### config.mk
export PLATFORM = ihp-sg13g2
export DESIGN_NAME = demux4_bit_1to3_buf
export DESIGN_NICKNAME = d
export VERILOG_FILES = /design/src/rtl/demux4_bit_1to3_buf_pkg.sv /design/src/rtl/demux4_bit_1to3_buf_chan_fifo.sv /design/src/rtl/demux4_bit_1to3_buf.sv
export SDC_FILE = /design/constraint.sdc
export NUM_CORES = 1
export LEC_CHECK = 0
export ABC_AREA = 1
export BUFFER_PORTS_ARGS = -buffer_cell sg13g2_buf_2
export CAP_MARGIN = 10
export CELL_PAD_IN_SITES_DETAIL_PLACEMENT = 1
export CELL_PAD_IN_SITES_GLOBAL_PLACEMENT = 1
export CORE_MARGIN = 20
export CORE_UTILIZATION = 30
export CTS_BUF_LIST = sg13g2_buf_4 sg13g2_buf_8 sg13g2_buf_16
export CTS_CLUSTER_DIAMETER = 80
export CTS_CLUSTER_SIZE = 6
export DETAILED_ROUTE_END_ITERATION = 8
export GPL_TIMING_DRIVEN = 0
export PLACE_DENSITY = 0.71
export RECOVER_POWER = 50
export SLEW_MARGIN = 0
export SYNTH_ARGS = -nofsm -noshare
export SYNTH_HDL_FRONTEND = slang
export SYNTH_SLANG_ARGS = --single-unit
### constraint.sdc
create_clock -name Clk -period 1 [get_ports Clk]
set_input_delay 0.1 -clock Clk [delete_from_list [all_inputs] [get_ports Clk]]
set_output_delay 0.1 -clock Clk [all_outputs]
set_load 0.05 [all_outputs]
### src/rtl/demux4_bit_1to3_buf_pkg.sv
// Shared definitions for the 1-to-3 buffered demultiplexer.
//   chan_e      : channel index (CH_A=0, CH_B=1, CH_C=2)
//   sel_to_chan : maps the 2-bit destination select onto a channel;
//                 select values 2 and 3 both go to channel C.
package demux4_bit_1to3_buf_pkg;

    typedef enum logic [1:0] {
        CH_A = 2'd0,
        CH_B = 2'd1,
        CH_C = 2'd2
    } chan_e;

    function automatic chan_e sel_to_chan(input logic [1:0] sel);
        case (sel)
            2'd0:    return CH_A;
            2'd1:    return CH_B;
            default: return CH_C;
        endcase
    endfunction

endpackage

### src/rtl/demux4_bit_1to3_buf_chan_fifo.sv
// Per-channel FIFO for the 1-to-3 demultiplexer.
//   clk   : clock, rising edge
//   rst_n : synchronous active-low reset
//   push  : write din at the tail (ignored when full)
//   pop   : advance the head (ignored when empty)
//   din   : word to write
//   dout  : registered head word; holds its last value while empty
//   count : number of stored words, 0..DEPTH
//   full  : count == DEPTH
//   empty : count == 0
module demux_chan_fifo #(
    parameter int unsigned WIDTH = 4,
    parameter int unsigned DEPTH = 2,
    localparam int unsigned PW = $clog2(DEPTH),
    localparam int unsigned CW = PW + 1
) (
    input  logic             clk,
    input  logic             rst_n,
    input  logic             push,
    input  logic             pop,
    input  logic [WIDTH-1:0] din,
    output logic [WIDTH-1:0] dout,
    output logic [CW-1:0]    count,
    output logic             full,
    output logic             empty
);

    localparam logic [CW-1:0] DEPTH_C = CW'(DEPTH);
    localparam logic [CW-1:0] ONE_C   = CW'(1);

    logic [WIDTH-1:0] mem [DEPTH];
    logic [PW-1:0]    wr_ptr;
    logic [PW-1:0]    rd_ptr;
    logic [PW-1:0]    rd_nxt;
    logic             push_ok;
    logic             pop_ok;
    logic [CW-1:0]    count_nxt;
    logic [WIDTH-1:0] head_nxt;

    // dout is a dedicated register rather than mem[rd_ptr], so that an
    // emptied channel keeps showing its last head word and reset can clear
    // it without clearing the whole array. Its next value is the word that
    // will sit at the head after this cycle's push/pop.
    always_comb begin
        full      = (count == DEPTH_C);
        empty     = (count == '0);
        push_ok   = push & ~full;
        pop_ok    = pop & ~empty;
        rd_nxt    = rd_ptr + 1'b1;
        count_nxt = count + CW'(push_ok) - CW'(pop_ok);
        head_nxt  = dout;
        if (count_nxt != '0) begin
            // Only the incoming word remains: channel was empty, or its
            // single entry is being popped while a new one arrives.
            if (empty || (pop_ok && count == ONE_C)) begin
                head_nxt = din;
            end else if (pop_ok) begin
                head_nxt = mem[rd_nxt];
            end
        end
    end

    always_ff @(posedge clk) begin
        if (!rst_n) begin
            wr_ptr <= '0;
            rd_ptr <= '0;
            count  <= '0;
            dout   <= '0;
        end else begin
            if (push_ok) begin
                wr_ptr <= wr_ptr + 1'b1;
            end
            if (pop_ok) begin
                rd_ptr <= rd_nxt;
            end
            count <= count_nxt;
            dout  <= head_nxt;
        end
    end

    // Storage needs no reset; pointers and count define what is valid.
    always_ff @(posedge clk) begin
        if (rst_n && push_ok) begin
            mem[wr_ptr] <= din;
        end
    end

endmodule

### src/rtl/demux4_bit_1to3_buf.sv
// Buffered 1-to-3 demultiplexer: routes each accepted input word into the
// FIFO of the channel chosen by inSel.
//   Clk                  : clock, rising edge
//   Rst                  : synchronous active-low reset
//   inData/inSel/inValid : producer word, destination (0:A 1:B 2,3:C), offer
//   inReady              : selected channel not full (from registered count)
//   outA/outB/outC       : head word of each channel
//   outValidA/B/C        : channel non-empty
//   outReadyA/B/C        : consumer takes the head word
//   busy                 : any channel non-empty
module demux4_bit_1to3_buf
    import demux4_bit_1to3_buf_pkg::*;
#(
    parameter int unsigned WIDTH = 4,
    parameter int unsigned DEPTH = 2
) (
    input  logic             Clk,
    input  logic             Rst,
    input  logic [WIDTH-1:0] inData,
    input  logic [1:0]       inSel,
    input  logic             inValid,
    output logic             inReady,
    output logic [WIDTH-1:0] outA,
    output logic [WIDTH-1:0] outB,
    output logic [WIDTH-1:0] outC,
    output logic             outValidA,
    output logic             outValidB,
    output logic             outValidC,
    input  logic             outReadyA,
    input  logic             outReadyB,
    input  logic             outReadyC,
    output logic             busy
);

    localparam int unsigned CW = $clog2(DEPTH) + 1;

    chan_e          ch;
    logic           push_a, push_b, push_c;
    logic [CW-1:0]  cnt_a, cnt_b, cnt_c;
    logic           full_a, full_b, full_c;
    logic           empty_a, empty_b, empty_c;

    always_comb begin
        ch = sel_to_chan(inSel);
        case (ch)
            CH_A:    inReady = ~full_a;
            CH_B:    inReady = ~full_b;
            default: inReady = ~full_c;
        endcase
        push_a    = inValid & inReady & (ch == CH_A);
        push_b    = inValid & inReady & (ch == CH_B);
        push_c    = inValid & inReady & (ch == CH_C);
        outValidA = (cnt_a != '0);
        outValidB = (cnt_b != '0);
        outValidC = (cnt_c != '0);
        busy      = ~(empty_a & empty_b & empty_c);
    end

    demux_chan_fifo #(.WIDTH(WIDTH), .DEPTH(DEPTH)) u_fifo_a (
        .clk(Clk), .rst_n(Rst), .push(push_a), .pop(outReadyA),
        .din(inData), .dout(outA), .count(cnt_a), .full(full_a), .empty(empty_a)
    );

    demux_chan_fifo #(.WIDTH(WIDTH), .DEPTH(DEPTH)) u_fifo_b (
        .clk(Clk), .rst_n(Rst), .push(push_b), .pop(outReadyB),
        .din(inData), .dout(outB), .count(cnt_b), .full(full_b), .empty(empty_b)
    );

    demux_chan_fifo #(.WIDTH(WIDTH), .DEPTH(DEPTH)) u_fifo_c (
        .clk(Clk), .rst_n(Rst), .push(push_c), .pop(outReadyC),
        .din(inData), .dout(outC), .count(cnt_c), .full(full_c), .empty(empty_c)
    );

endmodule

Word-level counts from Yosys, hierarchy flattened
Memories as Yosys holds them, arrays and structs flattened.
Cells that the tools add are included.
{"block": "word_totals", "memories": 3, "output_inout_bits": 17, "word_cells": 95, "mem_bits_rw": 24, "regBits": 24, "input_bits": 12}
{"block": "classes", "mux": 14, "n_eq_ne": 9, "bitwise": 19, "add_sub_neg": 12, "n_reduce_logical": 26}
{"name": "u_fifo_a.mem", "words": 2, "width": 4, "read_ports": 1, "rd_ports_with_merged_regs": 0, "write_ports": 1, "line": "demux4_bit_1to3_buf_chan_fifo.sv:31", "source": "logic [WIDTH-1:0] mem [DEPTH];"}
{"name": "u_fifo_b.mem", "words": 2, "width": 4, "read_ports": 1, "rd_ports_with_merged_regs": 0, "write_ports": 1, "line": "demux4_bit_1to3_buf_chan_fifo.sv:31"}
{"name": "u_fifo_c.mem", "words": 2, "width": 4, "read_ports": 1, "rd_ports_with_merged_regs": 0, "write_ports": 1, "line": "demux4_bit_1to3_buf_chan_fifo.sv:31"}
{"operator": "$mux W4", "n": 6}
{"operator": "$reduce_bool A2 Y1", "n": 9}
{"operator": "$and A1 B1 Y1", "n": 12}
{"operator": "$eq A2 B1 Y1 const B", "n": 5}
{"operator": "$logic_not A2 Y1", "n": 5}
{"operator": "$eq A2 B2 Y1 const B", "n": 4}
{"operator": "$not A1 Y1", "n": 7}
{"operator": "$add A1 B1 Y1 const B", "n": 6}
{"operator": "$add A2 B1 Y2", "n": 3}
{"operator": "$logic_and A1 B1 Y1", "n": 6}
{"operator": "$mux W1", "n": 6}
{"operator": "$reduce_and A2 Y1", "n": 3}
{"operator": "$sub A2 B1 Y2", "n": 3}
{"operator": "$pmux W2 S2", "n": 1}
{"operator": "$logic_or A1 B1 Y1", "n": 3}
{"operator": "$pmux W1 S2", "n": 1}

Longest topological paths before layout
Gate-level depths: netlist (run 1).
{"block": "logic_depth", "word_depth": 11, "ltp_mapped": 10, "mapped_depth_nobuf": 9}

By module
From an unflattened synthesis (run 1), not the netlist that was laid out.
{"block": "unflattened", "hier_cells": 369, "hier_area_um2": 4878.9}
{"mod": "demux_chan_fifo (u_fifo_a ...)", "instances": 2, "area_per_inst_um2": 1573.1, "seq_area_each_um2": 783.8, "cells_each": 117}
{"mod": "demux_chan_fifo (u_fifo_b)", "instances": 1, "area_per_inst_um2": 1569.5, "seq_area_each_um2": 783.8, "cells_each": 116}
{"mod": "demux4_bit_1to3_buf", "instances": 1, "area_per_inst_um2": 163.3, "seq_area_each_um2": 0.0, "cells_each": 19}

Least setup slack after synthesis (run 1)
No wires, ideal clock.
{"block": "synth_timing", "path_kind": "reg-to-reg", "from": "register u_fifo_a.count[0]", "to": "register u_fifo_b.dout[0]", "t_arrival_ps": 1263, "path_stages_with_launch": 10, "t_required_ps": 882, "path_slack_ps": -380, "synth_period_minus_slack_ps": 1380, "setup_time_ps": 118, "n_path_buf": 0, "path_cell_list": "dfrbpq_1 -> inv_1 -> nand2_2 -> nand2_2 -> nand3_1 -> nand3_1 -> nand2_2 -> nand2_1 -> nand2b_1 -> nor2b_1"}
{"block": "synth_via", "elab_chain_len": 10}
{"element": "from (decl)", "line": "demux4_bit_1to3_buf_chan_fifo.sv:23", "source": "output logic [CW-1:0] count,"}
{"element": "from (signal assigned)", "line": "demux4_bit_1to3_buf_chan_fifo.sv:76", "source": "count <= count_nxt;"}
{"element": "$eq A2 B2 Y1", "line": "demux4_bit_1to3_buf_chan_fifo.sv:45", "source": "full = (count == DEPTH_C);"}
{"element": "$not A1 Y1", "line": "demux4_bit_1to3_buf.sv:46", "source": "CH_A: inReady = ~full_a;"}
{"element": "$pmux W1 S2", "line": "demux4_bit_1to3_buf.sv:45", "source": "case (ch)"}
{"element": "net inReady", "line": "demux4_bit_1to3_buf.sv:22", "source": "output logic inReady,"}
{"element": "$and A1 B1 Y1 (2 in a row)", "line": "demux4_bit_1to3_buf.sv:51", "source": "push_b = inValid & inReady & (ch == CH_B);"}
{"element": "$and A1 B1 Y1", "line": "demux4_bit_1to3_buf_chan_fifo.sv:47", "source": "push_ok = push & ~full;"}
{"element": "$add A2 B1 Y2", "line": "demux4_bit_1to3_buf_chan_fifo.sv:50", "source": "count_nxt = count + CW'(push_ok) - CW'(pop_ok);"}
{"element": "$sub A2 B1 Y2", "line": "demux4_bit_1to3_buf_chan_fifo.sv:50"}
{"element": "$reduce_bool A2 Y1", "line": "demux4_bit_1to3_buf_chan_fifo.sv:52", "source": "if (count_nxt != '0) begin"}
{"element": "$reduce_and A2 Y1 (no line)"}
{"element": "to (signal assigned)", "line": "demux4_bit_1to3_buf_chan_fifo.sv:77", "source": "dout <= head_nxt;"}
{"element": "to (decl)", "line": "demux4_bit_1to3_buf_chan_fifo.sv:22", "source": "output logic [WIDTH-1:0] dout,"}
The timed path passes the listed nets, and every way through them passes these cells.
A chain may end at the register's enable or synchronous reset.

Worst setup path in the final report (run 1)
{"block": "layout_timing", "from": "register u_fifo_b.count[0]", "to": "memory u_fifo_b.mem[1][3]"}
{"block": "layout_via", "elab_chain_len": 9}
{"element": "from (decl)", "line": "demux4_bit_1to3_buf_chan_fifo.sv:23"}
{"element": "from (signal assigned)", "line": "demux4_bit_1to3_buf_chan_fifo.sv:76"}
{"element": "$eq A2 B2 Y1 (*)", "line": "demux4_bit_1to3_buf_chan_fifo.sv:45"}
{"element": "$not A1 Y1 (*)", "line": "demux4_bit_1to3_buf_chan_fifo.sv:47, demux4_bit_1to3_buf.sv:47"}
{"element": "$pmux W1 S2", "line": "demux4_bit_1to3_buf.sv:45"}
{"element": "$and A1 B1 Y1 (2 in a row)", "line": "demux4_bit_1to3_buf.sv:51"}
{"element": "$and A1 B1 Y1 (*)", "line": "demux4_bit_1to3_buf_chan_fifo.sv:47"}
{"element": "$logic_and A1 B1 Y1 (*)", "line": "demux4_bit_1to3_buf_chan_fifo.sv:83", "source": "if (rst_n && push_ok) begin"}
{"element": "$mux W1 (*)", "line": "demux4_bit_1to3_buf_chan_fifo.sv:83"}
{"element": "$mux W1 (implied by the code) (*)", "line": "demux4_bit_1to3_buf_chan_fifo.sv:84", "source": "mem[wr_ptr] <= din;"}
{"element": "to (decl)", "line": "demux4_bit_1to3_buf_chan_fifo.sv:31"}
Every way passes the cells marked *; elsewhere a longest branch is shown, timed or not.

==> results.json, run 1 <==
{
  "outcome": "finished, violations left",
  "violations": "negative setup slack",
  "max_clock_freq_mhz": 872,
  "p_leak_nw": 506,
  "yosys.area.top_type": "dfrbpq_1",
  "wire_per_inst_um": 21.8,
  "diodes": 0,
  "end_kind": "flip-flop",
  "cp.arrival_ns": 1.24,
  "crit_family": "simple AND/OR/NAND/NOR gates",
  "hold_buffers": 0,
  "worst_pin_slew_ns": 0.246,
  "port_buffers": 28,
  "synth_cell_types": 18,
  "antenna_found_initial": 0,
  "place_hpwl_um": 6910,
  "r2r_start": "u_fifo_b.count[0]$_SDFF_PN0_",
  "setup_viol": 44,
  "drive_above_1_share_pct": 23.5,
  "hold_path_class": "primary input to flip-flop",
  "avgSynthCellArea_sq_um": 14.6,
  "die_area_sq_um": 26200,
  "path_clk_slew_ns": 0.05,
  "period_needed_ns": 1.15,
  "fin_ws_ns": -0.147,
  "maxSlewViolCount": 0,
  "cts_buffers": 9,
  "hp-start": "inData[2]",
  "synthCells": 305,
  "drv_fanout": 0,
  "crit_chain": "inv_2 -> nand2_2 -> nand2_2 -> nand3_1 -> nand3_1 -> buf_2 -> buf_8 -> inv_8 -> nand2b_2 -> o21ai_1",
  "drcViolationCount": 0,
  "path_class": "flip-flop to flip-flop",
  "cp.required_ns": 1.09,
  "vias": 2205,
  "crit_slowest_cell": "dfrbpq_2",
  "ir_drop_mv": 9.34,
  "grt_max_degree": 9,
  "num_rows": 31,
  "num_tap_cells": 0,
  "fin_skew_ns": 0.00692,
  "yosys_most_used_dff": "dfrbpq_1",
  "ioPinCount": 29,
  "nFillCells": 1070,
  "drtPass1Iterations": 4,
  "crit_path_start_kind": "flip-flop",
  "synth_top_cells_by_area": "dfrbpq_1 53%, nand2_1 11%, o21ai_1 7.5%, a21oi_1 5.5%, nor2_1 3.9%",
  "synth_most_common_cell": "nand2_1",
  "h-tree-depth": 3,
  "clock-sinks": 48,
  "drv_cap": 0,
  "area_growth_pct": 29.3,
  "start_util_pct": 31.3,
  "yosys_warnings": 1,
  "cts_root_buffer": "buf_4",
  "synth_top_area_share_pct": 52.7,
  "relSlewSlack_pct": 90.2,
  "grt_use_total_pct": 4.95,
  "cts.path.max_buffers": 2,
  "startpoint": "u_fifo_b.count[0]$_SDFF_PN0_",
  "clk_latency_ns": 0.23,
  "post-route-period-util_pct": 115,
  "rsz0062_at_grt": "yes",
  "synth-seq-area-share_pct": 52.7,
  "routabilityCongestion": 0.479,
  "hold_viol": 0,
  "cts_tree": "built",
  "core_area_sq_um": 14200,
  "tns_ns": -3.49,
  "grt_pass1_wl_um": 14600,
  "detail-route-antenna-nets": 0,
  "drtIter0Drc": 102,
  "cp_num_buf_inv": 4,
  "die_h_um": 162,
  "grt_pass1_vias": 2284,
  "avgViaCountPerCell": 5.14,
  "overflow": 0,
  "die_w_um": 162,
  "nNetsFinal": 436,
  "wirelength_um": 9350,
  "max_stage_delay_ns": 0.21,
  "syn_area_sq_um": 4460,
  "p_per_area_nw_per_um2": 741,
  "ys_ff_latch": 48,
  "cp_max_fo": 8,
  "whs_ns": 0.0787,
  "synthTopCellsByCount": "65 x nand2_1, 48 x dfrbpq_1, 37 x o21ai_1"
}
## cells by family (layout without fill, tap and decap cells)
family / count (synthesis) / count (layout) / share of synthesized area [%]
AO/OA/AOI/OAI: 64 / 64 / 13.0
XOR/XNOR: 3 / 3 / 0.976
buffers and inverters: 36 / 113 / 4.68
flip-flops: 48 / 48 / 52.7
other: 1 / 48 / 0.163
AND/OR/NAND/NOR: 153 / 153 / 28.4
## state kept, by name, summed over array words and instances (netlist names)
signal,flops
u_fifo_a.mem,8
u_fifo_b.mem,8
u_fifo_c.mem,8
u_fifo_a.dout,4
u_fifo_b.dout,4
u_fifo_c.dout,4
u_fifo_a.count,2
u_fifo_b.count,2
u_fifo_c.count,2
u_fifo_a.rd_ptr,1
u_fifo_a.wr_ptr,1
u_fifo_b.rd_ptr,1
u_fifo_b.wr_ptr,1
u_fifo_c.rd_ptr,1
u_fifo_c.wr_ptr,1
## routing by layer
layer	share of wire (%)	vias to the layer above	track usage (%)	wire length, um
Metal5	0	-	0	0
Metal1	-	1210	-	-
Metal3	40	22	7.11	3700
Metal2	59	973	13.5	5520
Metal4	1.4	0	0	135
## report_power, final
part / internal, W / total (W) / switching, W
clock: 0.000353 / 0.000810 / 0.000456
combinational: 0.000204 / 0.000520 / 0.000316
sequential: 0.00288 / 0.00294 / 0.0000613
## path summary, 6_finish.rpt
| kind | endpoint | slack (ns) | depth (start not counted) |
|---|---|---|---|
| worst max-delay path | u_fifo_b.mem[1][3]$_DFFE_PP_ | -0.15 | 10 |
| worst min register to register | u_fifo_a.mem[1][1]$_DFFE_PP_ | 0.29 | 2 |
| worst max register to register | u_fifo_b.mem[1][3]$_DFFE_PP_ | -0.15 | 10 |
| worst min-delay path | u_fifo_b.mem[0][2]$_DFFE_PP_ | 0.08 | 3 |
## per-stage QoR
stage	area, sq um	worst slack, ns	power (W)	util [%]	instances
3_3_place_gp	5100	-0.226	0.00342	35.8	380
3_5_place_dp	5140	-0.294	0.00344	36.1	386
5_1_grt	5760	-0.223	0.00446	40.5	429
2_1_floorplan	4840	-0.354	0.00330	-	352
4_1_cts	5610	-0.0843	0.00429	39.4	423
6_report	5760	-0.147	0.00427	40.5	429
## worst register-to-register path: stages (launching register included)
cell	delay, ns
dfrbpq_2	0.21
inv_2	0.04
nand2_2	0.04
nand2_2	0.04
nand3_1	0.07
nand3_1	0.14
buf_2	0.13
buf_8	0.09
inv_8	0.02
nand2b_2	0.10
o21ai_1	0.12
## placed cells by master, fill, tap and decap left out, drive strengths merged, types with 13 or more instances in the layout
cell type	n
buf	75
nand2b	20
nor2	26
dfrbpq	48
a21oi	27
inv	38
nand3	18
tiehi	48
nand2	72
o21ai	37
nor2b	13
## layout make-up
cell class	count	area [sq um]	area share [%]
Clock buffer	9	131	2.27
Clock inverter	7	38.1	0.661
Buffer	5	43.5	0.755
Multi-Input combinational cell	220	2030	35.3
Inverter	31	196	3.40
Sequential cell	48	2360	41.0
Timing Repair Buffer	61	613	10.6
Tie cell	48	348	6.04
## what timing repair did
item | in CTS | in global routing
setup buffers | 27 | 14
setup endpoints to repair | 46 | 50
resized for setup | 34 | 22
pin swaps | 12 | 9
No activity file was read; power rests on OpenSTA's default activity.
==> inputs of run 2 (changes only) <==
--- a/config.mk
+++ b/config.mk
@@ -5,7 +5,7 @@
 export SDC_FILE = /design/constraint.sdc
 export NUM_CORES = 1
 export LEC_CHECK = 0
-export ABC_AREA = 1
+export ABC_AREA = 0
 export BUFFER_PORTS_ARGS = -buffer_cell sg13g2_buf_2
 export CAP_MARGIN = 10
 export CELL_PAD_IN_SITES_DETAIL_PLACEMENT = 1
@@ -16,8 +16,9 @@
 export CTS_CLUSTER_DIAMETER = 80
 export CTS_CLUSTER_SIZE = 6
 export DETAILED_ROUTE_END_ITERATION = 8
+export GPL_ROUTABILITY_DRIVEN = 0
 export GPL_TIMING_DRIVEN = 0
-export PLACE_DENSITY = 0.71
+export PLACE_DENSITY = 0.67
 export RECOVER_POWER = 50
 export SLEW_MARGIN = 0
 export SYNTH_ARGS = -nofsm -noshare
==> constraint.sdc (replaced) <==
create_clock -name Clk -period 1.2 [get_ports Clk]
set_input_delay 0.12 -clock Clk [delete_from_list [all_inputs] [get_ports Clk]]
set_output_delay 0.12 -clock Clk [all_outputs]
set_load 0.05 [all_outputs]
==> run 2 against run 1 <==
The run now ends clean. Sequential share of layout area is 2.9 points higher. Utilization is 4.6 points lower. Total power is 16% lower. Via count is 13% lower. Global-route usage is 0.24 points lower. Critical endpoint is now busy.
==> results.json, run 2 <==
{
  "cts_tree": "built",
  "placed_cell_area_sq_um": 5230,
  "synthTopCellsByCount": "48 x dfrbpq_1, 35 x mux2_1, 19 x nor2_1",
  "p_leak_nw": 583,
  "wirelength_um": 8730,
  "hold_viol": 0,
  "drtIter0Drc": 68,
  "drive_above_1_share_pct": 10.1,
  "crit_chain": "buf_2 -> buf_2 -> nor2_2 -> inv_2 -> or3_1 -> buf_4",
  "finalPower_w": 0.00359,
  "synth_most_common_cell": "dfrbpq_1",
  "die_w_um": 164,
  "routed-wl-metal3_um": 3940,
  "core_area_sq_um": 14900,
  "hold_buffers": 0,
  "post-route-period-util_pct": 97.9,
  "ioPinCount": 29,
  "relSlewSlack_pct": 88.8,
  "hold_path_class": "primary input to flip-flop",
  "end_kind": "output pin",
  "worst_pin_slew_ns": 0.280,
  "cp.required_ns": 1.08,
  "antenna_found_initial": 0,
  "fin_skew_ns": 0.00847,
  "synthCells": 257,
  "cp.arrival_ns": 1.05,
  "grt_max_degree": 9,
  "maxSlewViolCount": 0,
  "yosys_warnings": 1,
  "cts_buffers": 9,
  "wl_metal2_um": 4730,
  "postCtsSetupBuffers": 0,
  "path_clk_slew_ns": 0.05,
  "die_h_um": 164,
  "fin_cells": 347,
  "grt_use_total_pct": 4.71,
  "crit_slowest_cell": "dfrbpq_1",
  "dp_cells": 338,
  "layout_common_cells": "48 x dfrbpq_1, 48 x tiehi, 35 x mux2_1",
  "vias": 1926,
  "setup_viol": 0,
  "avgSynthCellArea_sq_um": 17.9,
  "overflow": 0,
  "period_needed_ns": 1.17,
  "drcViolationCount": 0,
  "critPathMostFrequentCell": "buf_2",
  "dr_wl_metal4_um": 52,
  "yosys.area.top_type": "dfrbpq_1",
  "crit_path_start_kind": "flip-flop",
  "diodes": 0,
  "rsz0062_at_grt": "yes",
  "synth-seq-area-share_pct": 51.2,
  "detail-route-antenna-nets": 0,
  "cp_num_buf_inv": 4,
  "die_area_sq_um": 26800,
  "max_stage_delay_ns": 0.19,
  "h-tree-depth": 3,
  "cts_root_buffer": "buf_4",
  "p_per_area_nw_per_um2": 670,
  "top_layer": "Metal4",
  "nNetsFinal": 361,
  "clock-sinks": 48,
  "cts.path.max_buffers": 2,
  "path_class": "flip-flop to output pin",
  "yosys_most_used_dff": "dfrbpq_1",
  "whs_ns": 0.111,
  "port_buffers": 23,
  "syn_area_sq_um": 4600,
  "post-route-cell-area_sq_um": 5360,
  "ys_ff_latch": 48,
  "place_hpwl_um": 6960,
  "start_util_pct": 30.8,
  "grt_pass1_wl_um": 13800,
  "grt_pass1_vias": 2142,
  "clk_latency_ns": 0.24,
  "ir_drop_mv": 5.99,
  "num_tap_cells": 0,
  "synth_top_area_share_pct": 51.2,
  "area_growth_pct": 16.6,
  "crit_family": "buffers and inverters",
  "avgViaCountPerCell": 5.55,
  "synth_cell_types": 28,
  "utilization_pct": 35.9,
  "synth_top_cells_by_area": "dfrbpq_1 51%, mux2_1 14%, o21ai_1 3.4%, nor2_1 3.0%, a21oi_1 3.0%",
  "num_rows": 32,
  "drv_fanout": 0,
  "outcome": "completed",
  "top_regs": "u_fifo_a.mem (8), u_fifo_b.mem (8), u_fifo_c.mem (8)",
  "max_clock_freq_mhz": 852,
  "drtPass1Iterations": 4,
  "wire_per_inst_um": 25.1,
  "drv_cap": 0,
  "cp_max_fo": 8
}
-- run 2: cell count changes in the layout (fill, tap and decap cells not counted), sizes merged, moves of 4 or more --
cell | previous run | this run
o21ai | 37 | 17
mux2 | 0 | 35
nand3 | 18 | 6
nand2b | 20 | 7
inv | 38 | 14
nand2 | 72 | 15
a21oi | 27 | 15
nor2 | 26 | 19
a21o | 0 | 4
buf | 75 | 59
and2 | 0 | 11
a221oi | 0 | 8
-- run 2: kinds of logic (layout without fill, tap and decap cells) --
logic type      count (synthesis)  after routing  share of synthesized area [%]
flops                          48             48                           51.2
buf+inv                        30             73                           5.09
compound gates                 47             47                           10.7
mux                            35             35                           13.8
other cells                     1             48                          0.158
simple gates                   90             90                           17.2
xor+xnor                        6              6                           1.90
-- run 2: through the flow --
stage	setup TNS [ns]	setup slack, ns
after detailed placement	-0.119	-0.0289
after CTS	0	0.00150
final	0	0.0258
after global placement	0	0.0736
after global routing	-0.159	-0.0457
after floorplan	0	0.126
-- run 2: routing by layer --
| metal | GRT usage (%) | vias up |
|---|---|---|
| Metal1 | - | 1055 |
| Metal2 | 11.7 | 864 |
| Metal3 | 7.59 | 7 |
| Metal4 | 0 | 0 |
| Metal5 | 0 | - |
-- run 2: cell type report --
type                       count  area [sq um]
multi-input combinational    178          2030
clock buffer                   9           131
timing repair buffer          34           281
sequential                    48          2350
inverter                      14          78.0
buffer                        16           140
fill                        1081          9560
tie                           48           348
-- run 2: worst paths after layout --
path                                               startpoint                       endpoint  slack (ns)  cells past startpoint
worst max register to register   u_fifo_b.count[1]$_SDFF_PN0_  u_fifo_b.dout[3]$_SDFFE_PN0P_        0.09                      5
worst max-delay path             u_fifo_a.count[1]$_SDFF_PN0_                           busy        0.03                      6
worst min-delay path                                outReadyC   u_fifo_c.count[1]$_SDFF_PN0_        0.11                      3
worst min register to register  u_fifo_c.dout[0]$_SDFFE_PN0P_  u_fifo_c.dout[0]$_SDFFE_PN0P_        0.29                      2
-- run 2: repair_timing --
item                                    in CTS  in global routing
endpoints found under the setup margin       1                 18
gates cloned                                 0                  0
pin swaps                                    0                  1
resized for setup                            4                  6
-- run 2: power by group --
group / internal [W] / switching (W) / total (W)
combinational: 0.000211 / 0.000242 / 0.000453
clock: 0.000276 / 0.000362 / 0.000639
sequential: 0.00243 / 0.0000699 / 0.00250
total: 0.00292 / 0.000673 / 0.00359
-- run 2: worst register-to-register path, stage by stage (launching register included) --
cell	delay [ns]
dfrbpq_1	0.18
buf_2	0.08
buf_2	0.11
or2_1	0.15
a22oi_1	0.24
mux2_1	0.23
